===== src/rtl/ahb_lite_master_ctrl.sv =====
// AHB-Lite master front-end: arbitrates fetch/data ports onto one non-pipelined bus.
// Optional data-phase watchdog (with timeout_flag port) enabled by defining AHBM_TIMEOUT_EN.
module ahb_lite_master_ctrl #(
    parameter int          ADDR_W      = 32,
    parameter logic [3:0]  HPROT_INSTR = 4'b0000,
    parameter logic [3:0]  HPROT_DATA  = 4'b0001,
    parameter int          TIMEOUT_CYC = 256
) (
    input  logic              hclk,
    input  logic              hresetn,
    input  logic              if_req,
    input  logic [ADDR_W-1:0] if_addr,
    output logic              if_ack,
    output logic              if_err,
    output logic [31:0]       if_rdata,
    input  logic              d_req,
    input  logic              d_we,
    input  logic [2:0]        d_fn3,
    input  logic [ADDR_W-1:0] d_addr,
    input  logic [31:0]       d_wdata,
    output logic              d_ack,
    output logic              d_err,
    output logic [31:0]       d_rdata,
    output logic [ADDR_W-1:0] haddr,
    output logic [1:0]        htrans,
    output logic              hwrite,
    output logic [2:0]        hsize,
    output logic [3:0]        hprot,
    output logic [31:0]       hwdata,
    input  logic [31:0]       hrdata,
    input  logic              hready,
    input  logic              hresp
`ifdef AHBM_TIMEOUT_EN
    ,
    output logic              timeout_flag
`endif
);

    localparam logic [1:0] TR_IDLE   = 2'b00;
    localparam logic [1:0] TR_NONSEQ = 2'b10;

    typedef enum logic [2:0] {S_IDLE, S_ADDR, S_DATA, S_ERR2, S_RESP} state_t;

    state_t      state;
    logic        sel_d;
    logic        we_q;
    logic [2:0]  fn3_q;
    logic [1:0]  lane_q;
    logic [31:0] wdata_q;

    // B for fn3[1:0]=00, H for 01, everything else (W and undefined codes) is a word
    function automatic logic [2:0] fn3_size(input logic [2:0] fn3);
        case (fn3[1:0])
            2'b00:   fn3_size = 3'b000;
            2'b01:   fn3_size = 3'b001;
            default: fn3_size = 3'b010;
        endcase
    endfunction

    function automatic logic [31:0] lane_rep(input logic [2:0] size, input logic [31:0] w);
        case (size)
            3'b000:  lane_rep = {4{w[7:0]}};
            3'b001:  lane_rep = {2{w[15:0]}};
            default: lane_rep = w;
        endcase
    endfunction

    function automatic logic [31:0] rd_extract(input logic [2:0] fn3, input logic [1:0] a,
                                               input logic [31:0] rd);
        logic [7:0]  b;
        logic [15:0] h;
        b = rd[{a, 3'b000} +: 8];
        h = a[1] ? rd[31:16] : rd[15:0];
        case (fn3)
            3'b000:  rd_extract = {{24{b[7]}}, b};
            3'b001:  rd_extract = {{16{h[15]}}, h};
            3'b100:  rd_extract = {24'h0, b};
            3'b101:  rd_extract = {16'h0, h};
            default: rd_extract = rd;
        endcase
    endfunction

    logic              any_req;
    logic [ADDR_W-1:0] req_addr;
    logic [2:0]        req_fn3;
    logic [2:0]        req_size;
    logic              req_misal;
    logic              launch;
    logic              tgt_d;
    logic              fin;
    logic              fin_err;
    logic              tmo_hit;

    assign any_req  = d_req | if_req;
    assign req_addr = d_req ? d_addr : if_addr;
    assign req_fn3  = d_req ? d_fn3 : 3'b010;
    assign req_size = fn3_size(req_fn3);
    assign req_misal = (req_size == 3'b001) ? req_addr[0] :
                       (req_size == 3'b010) ? (|req_addr[1:0]) : 1'b0;
    assign launch   = (state == S_IDLE) && any_req && !req_misal;
    // in IDLE the winner is not latched yet, so route a misalignment error directly
    assign tgt_d    = (state == S_IDLE) ? d_req : sel_d;

`ifdef AHBM_TIMEOUT_EN
    localparam int CNT_W = $clog2(TIMEOUT_CYC + 1);
    logic [CNT_W-1:0] tmo_cnt;
    logic             busy;

    assign busy    = (state == S_ADDR) || (state == S_DATA) || (state == S_ERR2);
    assign tmo_hit = busy && !hready && (tmo_cnt == CNT_W'(TIMEOUT_CYC - 1));

    always_ff @(posedge hclk or negedge hresetn) begin
        if (!hresetn) begin
            tmo_cnt      <= '0;
            timeout_flag <= 1'b0;
        end else begin
            if (launch)
                tmo_cnt <= '0;
            else if (busy && !hready)
                tmo_cnt <= tmo_cnt + 1'b1;
            if (tmo_hit)
                timeout_flag <= 1'b1;
        end
    end
`else
    assign tmo_hit = 1'b0;
`endif

    // transfer completion this cycle, and whether it completes with an error
    always_comb begin
        fin     = 1'b0;
        fin_err = 1'b0;
        case (state)
            S_IDLE: if (any_req && req_misal) begin fin = 1'b1; fin_err = 1'b1; end
            S_DATA: if (hready)               begin fin = 1'b1; fin_err = hresp; end
            S_ERR2: if (hready)               begin fin = 1'b1; fin_err = 1'b1;  end
            default: ;
        endcase
        if (tmo_hit) begin
            fin     = 1'b1;
            fin_err = 1'b1;
        end
    end

    always_ff @(posedge hclk or negedge hresetn) begin
        if (!hresetn) begin
            state    <= S_IDLE;
            sel_d    <= 1'b0;
            we_q     <= 1'b0;
            fn3_q    <= 3'b010;
            lane_q   <= 2'b00;
            wdata_q  <= '0;
            haddr    <= '0;
            htrans   <= TR_IDLE;
            hwrite   <= 1'b0;
            hsize    <= 3'b010;
            hprot    <= 4'b0000;
            hwdata   <= '0;
            if_ack   <= 1'b0;
            if_err   <= 1'b0;
            d_ack    <= 1'b0;
            d_err    <= 1'b0;
            if_rdata <= '0;
            d_rdata  <= '0;
        end else begin
            if_ack <= 1'b0;
            if_err <= 1'b0;
            d_ack  <= 1'b0;
            d_err  <= 1'b0;

            case (state)
                S_IDLE: begin
                    if (launch) begin
                        sel_d   <= d_req;
                        we_q    <= d_req & d_we;
                        fn3_q   <= req_fn3;
                        lane_q  <= req_addr[1:0];
                        wdata_q <= d_wdata;
                        haddr   <= req_addr;
                        htrans  <= TR_NONSEQ;
                        hwrite  <= d_req & d_we;
                        hsize   <= req_size;
                        hprot   <= d_req ? HPROT_DATA : HPROT_INSTR;
                        state   <= S_ADDR;
                    end
                end
                S_ADDR: begin
                    if (hready) begin
                        htrans <= TR_IDLE;
                        hwdata <= lane_rep(hsize, wdata_q);
                        state  <= S_DATA;
                    end
                end
                S_DATA: begin
                    if (hready && !hresp) begin
                        if (sel_d) begin
                            if (!we_q)
                                d_rdata <= rd_extract(fn3_q, lane_q, hrdata);
                        end else begin
                            if_rdata <= hrdata;
                        end
                    end else if (!hready && hresp) begin
                        state <= S_ERR2;
                    end
                end
                S_ERR2: ;
                S_RESP: state <= S_IDLE;
                default: state <= S_IDLE;
            endcase

            // every completion path (including watchdog abort) funnels through RESP
            if (fin) begin
                state  <= S_RESP;
                htrans <= TR_IDLE;
                d_ack  <=  tgt_d & !fin_err;
                d_err  <=  tgt_d &  fin_err;
                if_ack <= !tgt_d & !fin_err;
                if_err <= !tgt_d &  fin_err;
            end
        end
    end

endmodule


===== config.mk =====
export PLATFORM = asap7
export DESIGN_NAME = ahb_lite_master_ctrl
export DESIGN_NICKNAME = d
export VERILOG_FILES = /design/src/rtl/ahb_lite_master_ctrl.sv
export SDC_FILE = /design/constraint.sdc
export NUM_CORES = 1
export LEC_CHECK = 0
export ABC_AREA = 1
export BUFFER_PORTS_ARGS = -buffer_cell BUFx2_ASAP7_75t_R
export CAP_MARGIN = 20
export CORE_ASPECT_RATIO = 1.5
export CORE_MARGIN = 1
export CORE_UTILIZATION = 55
export CORNER = WC
export CTS_CLUSTER_DIAMETER = 10
export DETAILED_ROUTE_END_ITERATION = 16
export GPL_TIMING_DRIVEN = 0
export MAX_ROUTING_LAYER = M5
export PLACE_DENSITY = 0.85
export SLEW_MARGIN = 20
export SYNTH_ARGS = -nofsm -noshare
export SYNTH_HDL_FRONTEND = slang
export SYNTH_SLANG_ARGS = --single-unit

===== constraint.sdc =====
# times in ps, capacitances in fF
create_clock -name hclk -period 550 [get_ports hclk]
set_input_delay 82.5 -clock hclk [delete_from_list [all_inputs] [get_ports hclk]]
set_output_delay 82.5 -clock hclk [all_outputs]
set_load 1 [all_outputs]

==> results of run 1 <==
## synth_stat cells, drive strengths merged
master,number,area [sq um]
INV,231,10.2
DFFASRHQN,174,66.0
OAI21,147,17.1
NOR2,97,8.54
AOI21,82,9.56
AO21,78,6.82
BUF,73,6.93
NAND2,49,4.58
AND2,43,3.76
OA21,35,3.57
AOI211,16,2.80
OR3,11,0.962
OA211,8,0.933
OAI22,8,1.17
AND3,5,0.437
NAND3,3,0.612
AOI22,2,0.292
NOR3,1,0.160
OR2,1,0.0875
TIEHI,1,0.0437
TIELO,1,0.0437
## registers in the layout (all words and copies together) (netlist names)
name and cells:
d_rdata 32, haddr 32, hwdata 32, if_rdata 32
wdata_q 32, fn3_q 3, state 3, d_ack 1
d_err 1, hsize 1, htrans 1, if_ack 1
if_err 1, sel_d 1, we_q 1
## tightest hold or removal path, delay by kind of cell
| kind | cells | cell delay (ps) |
|---|---|---|
| AO/OA/AOI/OAI | 2 | 26 |
| AND/OR/NAND/NOR | 1 | 28 |
| buffers and inverters | 1 | 23 |
## path summary, 6_finish.rpt
check                        endpoint       from  slack, ps
setup reg to reg           d_rdata[6]   state[0]         80
min in group asynchronous  wdata_q[4]    hresetn         30
setup / recovery             hsize[1]   fn3_q[1]         24
hold reg to reg             htrans[1]  htrans[1]         83
max in group asynchronous    fn3_q[1]    hresetn        396
hold / removal               haddr[4]  d_addr[4]          6
## power by group
group	switching (mW)	internal [mW]	total [mW]
Combinational	0.476	0.379	0.856
Sequential	0.0792	0.489	0.569
Clock	0.108	0.134	0.242
## per-stage QoR
step | setup slack, ps | power, mW | hold WS, ps
after detailed placement | 88.3 | 1.41 | 83.7
after floorplan | 139 | 1.18 | 39.7
after global routing | 1.87 | 1.73 | -0.141
final | 24.1 | 1.67 | 6.32
after global placement | -219 | 1.40 | 83.5
after CTS | 9.10 | 1.66 | 0.489
## repair_timing
action / CTS / global route
pin swaps: 0 / 0
setup endpoints to repair: 1 / 1
gates resized for setup: 1 / 1
endpoints found under the hold margin: 127 / 40
setup buffers: 0 / 0
hold buffers: 100 / 38
## logic make-up (layout without fill, tap and decap cells)
group	count (synthesis)	after routing	synth area share [%]
and+or+nand+nor	210	210	13.2
other	2	179	0.0605
DFF	174	174	45.6
AOI/OAI and AO/OA	376	376	29.2
buffers and inverters	304	749	11.9
## cell type report
type	count	area, sq um	area share [%]
plain buffers	72	6.90	3.57
clock buffers	24	4.45	2.30
clock inverters	8	0.642	0.332
inverters	231	10.2	5.30
multi-input cells	586	61.4	31.8
flip-flops and latches	174	66.0	34.2
well taps	146	4.26	2.20
tie cells	179	7.83	4.05
repair buffers	414	31.4	16.3
## per-layer routing
metal / GRT usage (%) / vias up / wire (um)
M5: 4.47 / 0 / 165
M6: - / 0 / 0
M4: 4.45 / 163 / 457
M7: - / - / 0
M1: - / 4371 / -
M2: 26.3 / 6165 / 1080
M3: 30.4 / 948 / 2040
==> metrics.yaml, run 1 <==
die:
  fp.dieW_um: 15.2
  fp.dieArea_sq_um: 333
  die-height_um: 21.9
  start_util_pct: 55.7
  row_count: 73
  ios: 280
  core_sq_um: 260
critical_path:
  max_stage_delay_ps: 85
  path_max_fanout: 19
  worstSetupPathType: "reg -> out"
  crit_required_ps: 468
  cp_slowest_cell: "DFFASRHQNx1"
  path_common_cell: "BUFx2"
  cp_num_cells: 5
  critPathTopFamily: "buffers and inverters"
  reg2regPathDepth: 8
  arrival_ps: 443
  cp-end-kind: "output port"
  cp-start-kind: "register"
  cp.buffers_inverters: 5
  cp_cell_sequence: "BUFx2, INVx1, BUFx4f, BUFx2, BUFx2"
layout:
  nFillCells: 1247
  stdcell_count: 1834
  drive_gt1_share_pct: 36.5
  final_core_util_pct: 74.3
  most-common-layout-cells: "BUFx2 (448), INVx1 (227), DFFASRHQNx1 (174), TIEHIx1 (174), OAI21x1 (147)"
  area_growth_pct: 33.5
  final_common_cell: "BUFx2"
  insertedDiodeCount: 0
  final_area_sq_um: 193
  nets: 1813
clock_tree:
  cts_tree: "built"
  numCtsBuffers: 17
  clock-root-buffer: "BUFx4"
  insertion_delay_ps: 129
  htree_levels: 4
  cts_sinks: 174
  clkSlewWorstSetupHoldPaths_ps: 25
  clk_path_buf_depth: 2
detailed_routing:
  vias_per_cell: 6.35
  drc: 0
  dr.first_iter.drc_count: 220
  vias: 11647
  drtAntennaViolNets: 0
  routedWlPerCell_um: 2.04
  dr.pass1.iters: 4
  routed_wl_mm: 3.74
logic_synthesis:
  synth.distinct_cells: 32
  synth-seq-cells: 174
  syn_area_sq_um: 145
  yosysWarningCount: 1
  syn_inst: 1066
  avgSynthCellArea_sq_um: 0.136
  ys_seq_area_share_pct: 45.6
hold_path:
  min_path_type: "in -> reg"
  min_path_cells: 4
sta:
  slew_viol_final: 0
  finalCritPeriodShare_pct: 95.6
  hold_viol: 0
  worstMarginPinSlew_ps: 160
  layout_min_cycle_time_ps: 526
  grt_setup_unrepaired: "false"
  fmax_mhz: 1900
  setup_viol: 0
  tns_ps: 0
  slew_headroom_pct: 49.9
  finClkSkew_ps: 7.62
global_routing:
  grt_pass1_vias: 10904
  grt_usage_pct: 17.6
  grt.overflow.total: 0
  grt_max_degree: 59
  grt_pass1_wl_mm: 5.64
power:
  power_leakage_nw: 1870
  power_density_nw_per_um2: 8640
  peakVddDrop_mv: 2.79
placement:
  portBuffers: 273
  gp_congestion: 0.702
  dp_hpwl_mm: 2.85
  placed_cells: 1665
  post_dp_cell_area_sq_um: 178
run_status:
  status: "finished clean"
run:
  drv_cap: 0
No activity file was read; power rests on OpenSTA's default activity.
==> inputs of run 2 (changes only) <==
--- a/config.mk
+++ b/config.mk
@@ -7,7 +7,6 @@
 export LEC_CHECK = 0
 export ABC_AREA = 1
 export BUFFER_PORTS_ARGS = -buffer_cell BUFx2_ASAP7_75t_R
-export CAP_MARGIN = 20
 export CORE_ASPECT_RATIO = 1.5
 export CORE_MARGIN = 1
 export CORE_UTILIZATION = 55
@@ -17,6 +16,7 @@
 export GPL_TIMING_DRIVEN = 0
 export MAX_ROUTING_LAYER = M5
 export PLACE_DENSITY = 0.85
+export SETUP_SLACK_MARGIN = 40.0
 export SLEW_MARGIN = 20
 export SYNTH_ARGS = -nofsm -noshare
 export SYNTH_HDL_FRONTEND = slang
==> metrics.yaml, run 2 (same netlist as run 1, synthesis figures left out) <==
clock_tree:
  clock-root-buffer: "BUFx4"  # unchanged
  htree_levels: 4  # unchanged
  numCtsBuffers: 17  # unchanged
  clk_path_buf_depth: 2  # unchanged
  clkSlewWorstSetupHoldPaths_ps: 25  # about the same
  cts_tree: "built"  # unchanged
  insertion_delay_ps: 129  # about the same
  cts_sinks: 174  # unchanged
layout:
  nets: 1815  # was 1813
  area_growth_pct: 33.7  # was 33.5%
  nFillCells: 1244  # was 1247
  most-common-layout-cells: "BUFx2 (447), INVx1 (226), DFFASRHQNx1 (174), TIEHIx1 (174), OAI21x1 (147)"  # was BUFx2 (448), INVx1 (227), DFFASRHQNx1 (174), TIEHIx1 (174), OAI21x1 (147)
  final_common_cell: "BUFx2"  # unchanged
  insertedDiodeCount: 0  # unchanged
  drive_gt1_share_pct: 36.6  # was 36.5%
  final_core_util_pct: 74.5  # was 74.3%
detailed_routing:
  routed_wl_mm: 3.75  # was 3.74 mm
  drc: 0  # unchanged
  dr.first_iter.drc_count: 223  # was 220
  drtAntennaViolNets: 0  # unchanged
  vias: 11627  # was 11647
  dr.pass1.iters: 4  # unchanged
  vias_per_cell: 6.33  # was 6.35
  routedWlPerCell_um: 2.04  # about the same
die:
  die-height_um: 21.9  # unchanged
  start_util_pct: 55.7  # unchanged
  row_count: 73  # unchanged
  ios: 280  # unchanged
  core_sq_um: 260  # unchanged
  fp.dieW_um: 15.2  # unchanged
  fp.dieArea_sq_um: 333  # unchanged
global_routing:
  grt_max_degree: 59  # unchanged
  grt_usage_pct: 17.7  # was 17.6%
  grt_pass1_wl_mm: 5.65  # was 5.64 mm
  grt.overflow.total: 0  # unchanged
  grt_pass1_vias: 10925  # was 10904
critical_path:
  reg2reg_from: "state[0]"  # unchanged
  reg2regPathDepth: 8  # unchanged
  reg2reg_setup_slack_ps: 82  # was 80 ps
  cp-end-kind: "output port"  # unchanged
  arrival_ps: 401  # was 443 ps
  critPathCapture: "hsize[1]"  # unchanged
  r2r_end: "d_rdata[6]"  # unchanged
  startpoint: "fn3_q[1]"  # unchanged
  cp-start-kind: "register"  # unchanged
  worstSetupPathType: "reg -> out"  # unchanged
  crit_required_ps: 468  # about the same
  path_max_fanout: 10  # was 19
sta:
  layout_min_cycle_time_ps: 483  # was 526 ps
  slew_viol_final: 0  # unchanged
  finClkSkew_ps: 7.72  # was 7.62 ps
  whs_ps: 6.11  # was 6.32 ps
  worstMarginPinSlew_ps: 160  # about the same
  hold_viol: 0  # unchanged
  finalCritPeriodShare_pct: 87.8  # was 95.6%
  setup_viol: 0  # unchanged
  grt_setup_unrepaired: "false"  # unchanged
  fmax_mhz: 2070  # was 1900 MHz
  setup_slack_ps: 66.8  # was 24.1 ps
  slew_headroom_pct: 50.0  # was 49.9%
power:
  comb_power_share_pct: 51.5  # was 51.4%
  pwr-share-seq_pct: 34.0  # was 34.1%
  netSwitchingPower_uw: 664  # was 663 uW
  power_leakage_nw: 1880  # was 1870 nW
  peakVddDrop_mv: 2.79  # about the same
  swShare_pct: 39.7  # was 39.8%
  pwr-share-clk_pct: 14.5  # about the same
  power_mw: 1.67  # about the same
  power_density_nw_per_um2: 8650  # was 8640 nW/um^2
  power.internal_mw: 1.01  # was 1.00 mW
run:
  drv_cap: 0  # unchanged
run_status:
  status: "finished clean"  # unchanged
placement:
  portBuffers: 273  # unchanged
  place_ws_ps: 88.3  # unchanged
  dp_hpwl_mm: 2.85  # unchanged
  gp_congestion: 0.702  # unchanged
hold_path:
  min_path_type: "in -> reg"  # unchanged
==> run 2: what timing repair did <==
item | CTS | global route
endpoints found under the hold margin | 127 | 40
gates resized for setup | 8 | 2
hold buffers | 100 | 38
setup buffers | 1 | 0
endpoints found under the setup margin | 1 | 2
==> run 2: metal layers <==
layer / track usage, % / wire length [um] / vias to the layer above
M2: 26.3 / 1080 / 6187
M7: - / 0 / -
M5: 4.47 / 167 / 0
M6: - / 0 / 0
M4: 4.45 / 458 / 165
M3: 30.5 / 2040 / 900
M1: - / - / 4375
==> run 2: critical path: stages, from the launching register on <==
cell and delay [ps]:
DFFASRHQNx1 94, BUFx6f 35, INVx2 15, BUFx6f 32
BUFx6f 36, BUFx2 31, BUFx2 27
==> run 2: worst min path at each step <==
stage | start | to | slack [ps] | depth (start not counted)
after global placement | htrans[1] | htrans[1] | 84 | 1
final | d_addr[4] | haddr[4] | 6 | 4
after CTS | d_wdata[21] | wdata_q[21] | 0.5 | 4
after global routing | d_addr[20] | haddr[20] | -0.1 | 4
after detailed placement | htrans[1] | htrans[1] | 84 | 1
after floorplan | hresetn | fn3_q[1] | 40 | 0
==> run 2: layout make-up <==
cell class              count  area (sq um)  area share [%]
plain buffers              73          7.16            3.70
clock buffers              24          4.45            2.30
clock inverters             8         0.642           0.332
inverters                 231          10.2            5.30
multi-input cells         586          61.4            31.8
flip-flops and latches    174          66.0            34.1
well taps                 146          4.26            2.20
tie cells                 179          7.83            4.05
repair buffers            415          31.4            16.3
==> run 2: power by group through the flow <==
stage | Clock (mW) | Combinational, mW | Sequential [mW]
floorplan | 0 | 0.620 | 0.560
global placement | 0 | 0.824 | 0.573
detailed placement | 0 | 0.839 | 0.574
CTS | 0.243 | 0.856 | 0.568
global route | 0.253 | 0.906 | 0.576
finish | 0.243 | 0.862 | 0.569
==> run 2: through the flow <==
step	std cells	area, sq um	TNS (ps)
final	1836	193	0
after global routing	1836	193	0
after CTS	1798	191	0
after detailed placement	1665	178	0
after global placement	1662	177	-11221
after floorplan	1243	152	0
